--- src/rtl/sync_fifo_param.sv ---
// sync_fifo_param: parametrised single-clock FIFO with occupancy count,
// programmable almost-full/almost-empty flags, sticky overflow/underflow
// status and a synchronous flush. Read data is registered, so it appears one
// cycle after an accepted read.
module sync_fifo_param #(
  parameter int DATA_W   = 8,
  parameter int DEPTH    = 8,
  parameter int AF_LEVEL = 6,
  parameter int AE_LEVEL = 1
) (
  input  logic                     clk,
  input  logic                     reset_n,
  input  logic                     clear,
  input  logic                     rd_en,
  input  logic                     wr_en,
  input  logic [DATA_W-1:0]        data_in,
  output logic [DATA_W-1:0]        data_out,
  output logic                     full,
  output logic                     empty,
  output logic                     almost_full,
  output logic                     almost_empty,
  output logic [$clog2(DEPTH):0]   count,
  output logic                     invalid,
  output logic                     overflow,
  output logic                     underflow
);

  localparam int ADDR_W = $clog2(DEPTH);
  localparam logic [ADDR_W:0] DEPTH_CNT = (ADDR_W + 1)'(DEPTH);
  localparam logic [ADDR_W:0] AF_CNT    = (ADDR_W + 1)'(AF_LEVEL);
  localparam logic [ADDR_W:0] AE_CNT    = (ADDR_W + 1)'(AE_LEVEL);
  localparam logic [ADDR_W:0] CNT_ONE   = (ADDR_W + 1)'(1);
  localparam logic [ADDR_W-1:0] PTR_ONE = ADDR_W'(1);

  logic [DATA_W-1:0] mem [DEPTH];

  logic [ADDR_W-1:0] wr_ptr_q, wr_ptr_d;
  logic [ADDR_W-1:0] rd_ptr_q, rd_ptr_d;
  logic [ADDR_W:0]   count_q, count_d;
  logic [DATA_W-1:0] data_out_q, data_out_d;
  logic              invalid_q, invalid_d;
  logic              overflow_q, overflow_d;
  logic              underflow_q, underflow_d;
  logic              rd_ok, wr_ok;

  // Flags are pure decodes of the registered count, so they never lag it.
  assign full         = (count_q == DEPTH_CNT);
  assign empty        = (count_q == '0);
  assign almost_full  = (count_q >= AF_CNT);
  assign almost_empty = (count_q <= AE_CNT);
  assign count        = count_q;
  assign data_out     = data_out_q;
  assign invalid      = invalid_q;
  assign overflow     = overflow_q;
  assign underflow    = underflow_q;

  // Accept/reject decisions and next-state for pointers, count and status;
  // a flush suppresses both requests and wipes the status bits.
  always_comb begin
    rd_ok       = rd_en & ~empty & ~clear;
    wr_ok       = wr_en & (~full | rd_ok) & ~clear;
    wr_ptr_d    = wr_ptr_q;
    rd_ptr_d    = rd_ptr_q;
    count_d     = count_q;
    data_out_d  = data_out_q;
    invalid_d   = 1'b0;
    overflow_d  = overflow_q;
    underflow_d = underflow_q;

    if (clear) begin
      wr_ptr_d    = '0;
      rd_ptr_d    = '0;
      count_d     = '0;
      overflow_d  = 1'b0;
      underflow_d = 1'b0;
    end else begin
      if (rd_ok) begin
        data_out_d = mem[rd_ptr_q];
        rd_ptr_d   = rd_ptr_q + PTR_ONE;
      end
      if (wr_ok) begin
        wr_ptr_d = wr_ptr_q + PTR_ONE;
      end
      case ({wr_ok, rd_ok})
        2'b10:   count_d = count_q + CNT_ONE;
        2'b01:   count_d = count_q - CNT_ONE;
        default: count_d = count_q;
      endcase
      invalid_d   = (rd_en & ~rd_ok) | (wr_en & ~wr_ok);
      overflow_d  = overflow_q | (wr_en & ~wr_ok);
      underflow_d = underflow_q | (rd_en & ~rd_ok);
    end
  end

  // Storage array is deliberately left out of reset; only valid entries are ever read.
  always_ff @(posedge clk) begin
    if (wr_ok) begin
      mem[wr_ptr_q] <= data_in;
    end
  end

  // Control and status registers with asynchronous active-low reset.
  always_ff @(posedge clk or negedge reset_n) begin
    if (!reset_n) begin
      wr_ptr_q    <= '0;
      rd_ptr_q    <= '0;
      count_q     <= '0;
      data_out_q  <= '0;
      invalid_q   <= 1'b0;
      overflow_q  <= 1'b0;
      underflow_q <= 1'b0;
    end else begin
      wr_ptr_q    <= wr_ptr_d;
      rd_ptr_q    <= rd_ptr_d;
      count_q     <= count_d;
      data_out_q  <= data_out_d;
      invalid_q   <= invalid_d;
      overflow_q  <= overflow_d;
      underflow_q <= underflow_d;
    end
  end

endmodule
--- config.mk ---
export PLATFORM = ihp-sg13g2
export DESIGN_NAME = sync_fifo_param
export DESIGN_NICKNAME = d
export VERILOG_FILES = /design/src/rtl/sync_fifo_param.sv
export SDC_FILE = /design/constraint.sdc
export NUM_CORES = 1
export LEC_CHECK = 0
export ABC_AREA = 1
export BUFFER_PORTS_ARGS = -buffer_cell sg13g2_buf_2
export CAP_MARGIN = 0
export CORE_ASPECT_RATIO = 1.5
export CORE_UTILIZATION = 35
export CTS_CLUSTER_SIZE = 7
export DETAILED_ROUTE_END_ITERATION = 10
export GPL_TIMING_DRIVEN = 0
export PLACE_DENSITY = 0.51
export SLEW_MARGIN = 20
export SYNTH_ARGS = -nofsm -noshare
export SYNTH_HDL_FRONTEND = slang
export SYNTH_SLANG_ARGS = --single-unit
export TNS_END_PERCENT = 10
--- constraint.sdc ---
create_clock -name clk -period 1.8 [get_ports clk]
set_clock_uncertainty 0.15 [all_clocks]
set_input_delay 0.18 -clock clk [delete_from_list [all_inputs] [get_ports clk]]
set_output_delay 0.18 -clock clk [all_outputs]
set_load 0.005 [all_outputs]
**Word-level counts from Yosys, hierarchy flattened**

Memory sizes are Yosys's and may differ from the RTL's. A register that Yosys moved wholly into a read port is not among the register bits.
Cells that the tools add are included.

- Memory bits (writable): 64
- Output and inout port bits: 19
- Input port bits: 13
- Register bits after elaboration: 13
- Memories kept: 1

Memory list:

| name | depth | bits a word | read ports | clocked after memory_dff | write ports | RTL line | text |
|---|---|---|---|---|---|---|---|
| mem | 8 | 8 | 1 | 1 | 1 | 35 | `logic [DATA_W-1:0] mem [DEPTH];` |

- Bitwise logic cells: 15
- Muxes and demuxes: 11
- Reductions and logical operators: 6
- Equal/unequal tests: 3
- Add/sub/neg operators: 4
- $lt $le $gt $ge: 2

Operator list:

| kind | count |
|---|---|
| two-way mux 3 bit | 4 |
| one-hot mux 4 bit (2 select lines) | 1 |
| adder 3 x 1 -> 3 bit (second input constant) | 2 |
| bitwise AND 1 bit | 6 |
| two-way mux 1 bit | 5 |
| inverter 1 bit | 5 |
| adder 4 x 1 -> 4 bit (second input constant) | 1 |
| equality test 4 bit (second input constant) | 1 |
| >= comparator 4 x 3 -> 1 bit (second input constant) | 1 |
| less-or-equal comparator 4 x 1 -> 1 bit (second input constant) | 1 |
| logical NOT 4 bit | 1 |
| two-way mux 4 bit | 1 |
| bitwise OR 1 bit | 4 |
| nonzero test 2 bit | 2 |
| subtractor 4 x 1 -> 4 bit (second input constant) | 1 |
| nonzero test 3 bit | 1 |
| equality test 2 x 1 -> 1 bit (second input constant) | 1 |
| equality test 2 bit (second input constant) | 1 |
| AND reduction 2 bit | 1 |
| logical NOT 1 bit | 1 |

**Depth between registers and ports, before layout**

Gate-level depths: netlist of the first run.

- Depth after elaboration: 11
- Mapped depth: 10
- Depth with buffers taken out: 9

**Worst setup path after synthesis of the first run**

No wires, ideal clock.

- Path kind: reg2reg
- Start point: register count_q[1], in the netlist count[1]
- End point: memory mem[6][6]
- Data arrival time: 935 ps
- Setup time: 126 ps
- Path slack: 589 ps
- Cell stages (with the launch flop): 10
- Data required time: 1524 ps
- Cell sequence: dfrbpq_1 nor2_2 nand4_1 nand2_2 nor2_2 nand2_2 nor2_2 buf_8 nand2_2 o21ai_1

- Longest elaborated chain between the ends: 9
- Elaborated cells on any way between the ends: 11

Ends and longest elaborated chain:

| element | RTL line | text |
|---|---|---|
| start, declared | 39 | `logic [ADDR_W:0] count_q, count_d;` |
| start signal, assigned | 115 | `count_q <= count_d;` |
| logical NOT 4 bit | 48 | `assign empty = (count_q == '0);` |
| inverter 1 bit | 60 | `rd_ok = rd_en & ~empty & ~clear;` |
| bitwise AND 1 bit (2 in a row) | 60 |  |
| bitwise OR 1 bit * | 61 | `wr_ok = wr_en & (~full \| rd_ok) & ~clear;` |
| bitwise AND 1 bit * (2 in a row) | 61 |  |
| two-way mux 1 bit * | 97 | `if (wr_ok) begin` |
| two-way mux 1 bit (implied by the code) * | 98 | `mem[wr_ptr_q] <= data_in;` |
| end, declared | 35 |  |

Mark *: on every way between the ends. The rest lies on a longest branch, timed or not.

**Worst setup path after layout of the first run**

- Start point: register count_q[1], in the netlist count[1]
- End point: memory mem[7][6]

The elaborated chain is that of the path after synthesis.

==> results of run 1 <==
==> placed cells by master, fill, tap and decap left out <==
cell type	count
nor3_1	6
inv_1	64
nand2_2	12
and2_1	1
tiehi	64
buf_1	29
buf_16	16
dfrbpq_1	85
nor2_2	8
buf_2	35
buf_8	10
nand2b_1	18
nand3_1	14
inv_8	1
nand2_1	55
inv_2	2
a21oi_2	4
o21ai_1	66
a22oi_1	9
and3_1	1
nor2_1	45
a221oi_1	3
dlygate4sd3_1	6
a21oi_1	48
xnor2_1	1
a21o_1	7
nand4_1	4
nor2b_1	2
nor2b_2	3
==> worst max-delay path, cell delays in order (launching register included) <==
cell and delay (ns):
dfrbpq_1 0.23, nor2_2 0.09, nand4_1 0.09, nand2_2 0.09, nor2_2 0.10, nand2_2 0.09, nor2_2 0.23, buf_8 0.15
buf_1 0.18, nor2_1 0.07, a21oi_1 0.07
==> cell usage after synthesis <==
cell and instances:
inv_8 1, and2_1 1, nor2_2 8, a21oi_1 48, tiehi 1, inv_1 53
nand2_1 55, inv_2 2, nand4_1 4, nand2b_1 18, buf_2 3, nor3_1 6
nor2b_1 2, nor2b_2 3, a22oi_1 9, nand2_2 12, buf_1 8, buf_8 8
a21oi_2 4, nand3_1 14, a21o_1 7, a221oi_1 3, xnor2_1 1, and3_1 1
dfrbpq_1 85, nor2_1 45, o21ai_1 66
==> registers in the layout, indices dropped and copies added, names as in the netlist <==
name / count
count: 4
data_out: 8
invalid: 1
mem: 64
overflow: 1
rd_ptr_q: 3
underflow: 1
wr_ptr_q: 3
==> where the power goes <==
part | internal (mW) | switching [mW] | total (mW)
Sequential | 3.11 | 0.146 | 3.25
Combinational | 0.372 | 0.513 | 0.885
Clock | 1.35 | 0.619 | 1.97
Total | 4.83 | 1.28 | 6.10
==> metal layers <==
| layer | track usage [%] | up-vias |
|---|---|---|
| Metal1 | - | 1848 |
| Metal2 | 18.9 | 1606 |
| Metal3 | 10.4 | 72 |
| Metal4 | 0.318 | 3 |
| Metal5 | 0 | - |
==> path summary, 6_finish.rpt <==
| check | startpoint | to | slack [ns] |
|---|---|---|---|
| max | count[1] | mem[7][6] | 0.14 |
| min | rd_en | underflow | 0.03 |
| max reg2reg | count[1] | mem[7][6] | 0.14 |
| min reg2reg | mem[3][7] | mem[3][7] | 0.14 |
| max in group asynchronous | reset_n | count[3] | 0.97 |
| min in group asynchronous | reset_n | wr_ptr_q[2] | 0.17 |
==> logic make-up (layout without fill, tap and decap cells) <==
logic type,count (synthesis),count (layout),share of synthesized area (%)
AOI/OAI and AO/OA,137,137,17.6
and+or+nand+nor,169,169,18.8
other,1,64,0.0966
buffers and inverters,75,163,7.92
DFF,85,85,55.4
xor gates and xnor gates,1,1,0.193
==> area by class of cell <==
cell class	count	area [µm²]
plain buffers	19	274
repair buffers	60	564
multi-input cells	307	2750
clock buffers	17	749
inverters	56	321
tie cells	64	464
clock inverters	11	59.9
flip-flops and latches	85	4160
fillers	1328	11800
==> repair_timing <==
item,CTS,global route
endpoints found under the setup margin,0,17
gates resized for setup,0,2
hold buffers,6,0
endpoints found under the hold margin,14,0
setup buffers,0,3
==> stage by stage <==
stage          utilization, %  instances  hold WS, ns  instance area [µm²]
6_report                 44.2        619       0.0285                 9340
4_1_cts                  44.0        616       0.0132                 9300
3_5_place_dp             39.7        582        0.131                 8400
3_3_place_gp             39.0        561        0.129                 8240
2_1_floorplan               -        531        0.115                 7970
5_1_grt                  44.2        619       0.0215                 9340
==> results.tsv, run 1 <==
stage	metric	value	unit
outcome	outcome	complete, but fails checks	
outcome	violated checks	fanout limit	
floorplanning	# IOs	32	
drt	detailed-route wire length per cell	27.3	µm
drt	top sig layer	Metal5	
global_route	global route overflow	0	
place	final estimated routing congestion in global placement	0.446	
critical_path	CP Class	flip-flop to flip-flop	
critical_path	crit start category	flip-flop	
global_route	GRT Total Usage	7.13	%
drt	DRT antenna net count	0	
layout	share of layout cells above drive strength 1	14.7	%
timing	Worst Max-Slew Pin Slew	0.297	ns
synth	Synth area leaders	dfrbpq_1 (55%), o21ai_1 (8.0%), a21oi_1 (5.8%)	
power	maximum vdd drop	22200	µV
global_route	largest net degree at the start of global routing	17	
timing	RSZ-0062 raised after global routing	false	
floorplanning	Initial Utilization	35.5	%
critical_path	CP required	1.82	ns
timing	period utilization	92.4	%
critical_path	CP max FO	8	
timing	Max Fclk	601	MHz
synth	sequential cell area fraction in the yosys report	55.4	%
layout	synth-to-layout area growth	24.4	%
layout	nets@finish	623	
cts	root cell of the clock tree	buf_8	
power	cell leakage power	780	nW
critical_path	Worst setup EP type	flip-flop	
timing	fin. max-slew vios	0	
drt	Metal3 routed WL	6890	µm
floorplanning	Die Ht	214	µm
worst_hold_path	Tightest Hold Check Type	input port to flip-flop	
timing	max-fanout violation count	1	
run	max_cap viols	0	
cts	total CTS buffers	17	
synth	Post-Synthesis Cells	468	
synth	share of the synthesized area in the top cell type	55.4	%
drt	Starting DRT DRC Count	241	
timing	Fin. Hold Viols	0	
global_route	first-pass GRT wire length	25200	µm
synth	mapped cell area	7510	µm²
critical_path	worst path arrival time	1.68	ns
drt	Metal2 WL	9150	µm
drt	First-pass DRT Iterations	4	
place	port bufs	30	
floorplanning	Rows	47	
synth	Mean Syn Cell Area	16.1	µm²
timing	setup slack after layout	0.136	ns
timing	Fin Setup TNS	0	ns
place	HPWL after DPL	13100	µm
place	worst slack, placed	0.0569	ns
cts	H-tree depth	4	
timing	Max-slew headroom	88.2	%
floorplanning	core area	21100	µm²
global_route	antenna violations before repair	0	
synth	Yosys warning count	1	
power	Total Power	6.10	mW
floorplanning	Die X	155	µm
timing	Final setup viols	0	
cts	TritonCTS clock tree	built	
power	Power Dens Cells	653	nW/µm²
synth	#FFs+latches synth	85	
worst_hold_path	worst hold stages	5	
drt	vias	3529	
timing	Final min period	1.66	ns
drt	Via density	5.70	
critical_path	r2r worst-path depth	10	
drt	drt drc	0	
cts	Clock Latency Late Sink	0.30	ns
floorplanning	# Taps	0	
floorplanning	Die ar.	33200	µm²
cts	CTS Buffer Depth	2	
cts	clk slew on worst S/H paths	0.03	ns
layout	n_diodes	0	
synth	Synth area leader	dfrbpq_1	
cts	CTS sink count	85	
drt	Metal4 routed WL	857	µm
synth	Distinct cells, synth	27	
global_route	vias in the first global route	3557	
drt	drt total wl	16900	µm
Power figures use the tool's default switching activity.
==> run 2: changes to the inputs <==
CORE_ASPECT_RATIO = 1.1   (was 1.5)
==> results.tsv, run 2 (synthesis results as in run 1) <==
stage	metric	value	unit
critical_path	CP peak stage delay	0.23	ns
drt	Metal4 routed WL	284	µm
outcome	outcome	complete, but fails checks	
global_route	first-pass GRT wire length	25200	µm
timing	Final min period	1.61	ns
drt	drt total wl	16600	µm
layout	share of layout cells above drive strength 1	14.7	%
layout	most common cell after layout, fill and taps aside	dfrbpq_1	
critical_path	Reg2Reg Setup Slack	0.19	ns
layout	Top reg by flops	mem	
cts	Clock Latency Late Sink	0.30	ns
drt	First-pass DRT Iterations	4	
critical_path	Most common cell on crit path	nand2_2	
timing	RSZ-0062 raised after global routing	false	
place	HPWL after DPL	12500	µm
timing	Fin Setup TNS	0	ns
global_route	antenna violations before repair	0	
timing	max-fanout violation count	1	
power	P_sw	1.30	mW
power	clock network fraction of design power	32.4	%
critical_path	CP max FO	8	
layout	Design Area, Final	9340	µm²
timing	fin. max-slew vios	0	
drt	drt drc	0	
floorplanning	# IOs	32	
timing	Final setup viols	0	
place	DP Area	8400	µm²
outcome	violated checks	fanout limit	
critical_path	CP Class	flip-flop to flip-flop	
drt	Via density	5.73	
layout	most frequent cells in the layout	dfrbpq_1 (85), o21ai_1 (66), inv_1 (64), tiehi (64), nand2_1 (55)	
critical_path	crit start category	flip-flop	
layout	# fillers	1307	
critical_path	cells along the critical path	nor2_2, nand4_1, nand2_2, nor2_2, nand2_2, nor2b_2, buf_8, buf_1, nand2_2, o21ai_1	
floorplanning	Die ar.	33000	µm²
timing	Fin. Hold Viols	0	
drt	Starting DRT DRC Count	140	
drt	vias	3544	
layout	nets@finish	623	
critical_path	worst path arrival time	1.63	ns
drt	top sig layer	Metal4	
critical_path	Worst setup EP type	flip-flop	
power	Pint	4.83	mW
drt	Metal2 WL	8890	µm
layout	max reg flops	64	
global_route	largest net degree at the start of global routing	17	
timing	Worst Max-Slew Pin Slew	0.279	ns
cts	H-tree depth	4	
power	Power Dens Cells	655	nW/µm²
place	final estimated routing congestion in global placement	0.451	
power	switching fraction of total power	21.2	%
cts	CTS Buffer Depth	2	
cts	total CTS buffers	17	
cts	CTS sink count	85	
floorplanning	Die X	175	µm
layout	synth-to-layout area growth	24.4	%
floorplanning	Rows	40	
critical_path	CP required	1.81	ns
timing	period utilization	89.7	%
run	max_cap viols	0	
layout	n_diodes	0	
power	logic gate share of total power	14.4	%
timing	Max Fclk	620	MHz
timing	Max-slew headroom	88.9	%
cts	clk slew on worst S/H paths	0.03	ns
cts	root cell of the clock tree	buf_8	
global_route	GRT Total Usage	7.07	%
floorplanning	# Taps	0	
global_route	vias in the first global route	3646	
worst_hold_path	Tightest Hold Check Type	input port to flip-flop	
floorplanning	Initial Utilization	35.7	%
power	cell leakage power	778	nW
drt	detailed-route wire length per cell	26.8	µm
global_route	global route overflow	0	
floorplanning	Die Ht	189	µm
power	sequential power share	53.2	%
cts	TritonCTS clock tree	built	
drt	DRT antenna net count	0	
place	port bufs	30	
power	maximum vdd drop	7630	µV
drt	Metal3 routed WL	7430	µm
critical_path	slowest CP cell	dfrbpq_1	
floorplanning	core area	21000	µm²
[run 2: cell counts in the layout (fill, tap and decap cells not counted)]
No cell type changed its count.
[run 2: worst paths after layout]
path | startpoint | endpoint | cells after the start
min in group asynchronous | reset_n | wr_ptr_q[0] | 2
setup / recovery | count[1] | mem[0][3] | 10
hold reg to reg | mem[3][1] | mem[3][1] | 2
setup reg to reg | count[1] | mem[0][3] | 10
max in group asynchronous | reset_n | data_out[6] | 2
hold / removal | rd_en | underflow | 5
[run 2: timing repair]
item,in CTS,in global routing
resized for setup,0,2
setup buffers,0,3
hold buffers,6,0
endpoints found under the hold margin,14,0
setup endpoints to repair,0,17
[run 2: layout make-up]
cell class / count / area, µm² / share of cell area (%)
multi-input combinational: 307 / 2750 / 29.4
timing repair buffer: 60 / 564 / 6.04
clock buffer: 17 / 749 / 8.02
inverter: 56 / 321 / 3.44
sequential: 85 / 4160 / 44.6
clock inverter: 11 / 59.9 / 0.641
tie: 64 / 464 / 4.97
buffer: 19 / 274 / 2.93
[run 2: worst max-delay path, delay by kind of cell, from the launching register on]
family          cells  cell delay, ns
compound gates      1            0.04
simple gates        7            0.76
buf+inv             2            0.31
flops               1            0.23
[run 2: power groups by stage]
stage	Combinational [mW]	Clock, mW	Sequential [mW]
finish	0.885	1.98	3.26
global placement	0.849	0	3.27
detailed placement	0.873	0	3.28
floorplan	0.555	0	3.24
CTS	0.885	2.01	3.26
global route	1.00	2.08	3.29
[run 2: metrics by stage]
stage | hold slack (ns) | utilization (%) | setup WS, ns | std cells | total power, mW
after floorplan | 0.115 | - | 0.589 | 531 | 3.79
after global placement | 0.127 | 39.2 | 0.346 | 561 | 4.12
after detailed placement | 0.131 | 39.9 | 0.0941 | 582 | 4.15
after CTS | 0.00469 | 44.2 | 0.0780 | 616 | 6.15
after global routing | 0.0220 | 44.4 | 0.0303 | 619 | 6.38
final | 0.0205 | 44.4 | 0.186 | 619 | 6.12
[run 2: routing by layer]
metal,up-vias,global-route usage (%)
Metal3,51,11.4
Metal1,1840,-
Metal2,1653,17.4
Metal4,0,0.192
Metal5,-,0
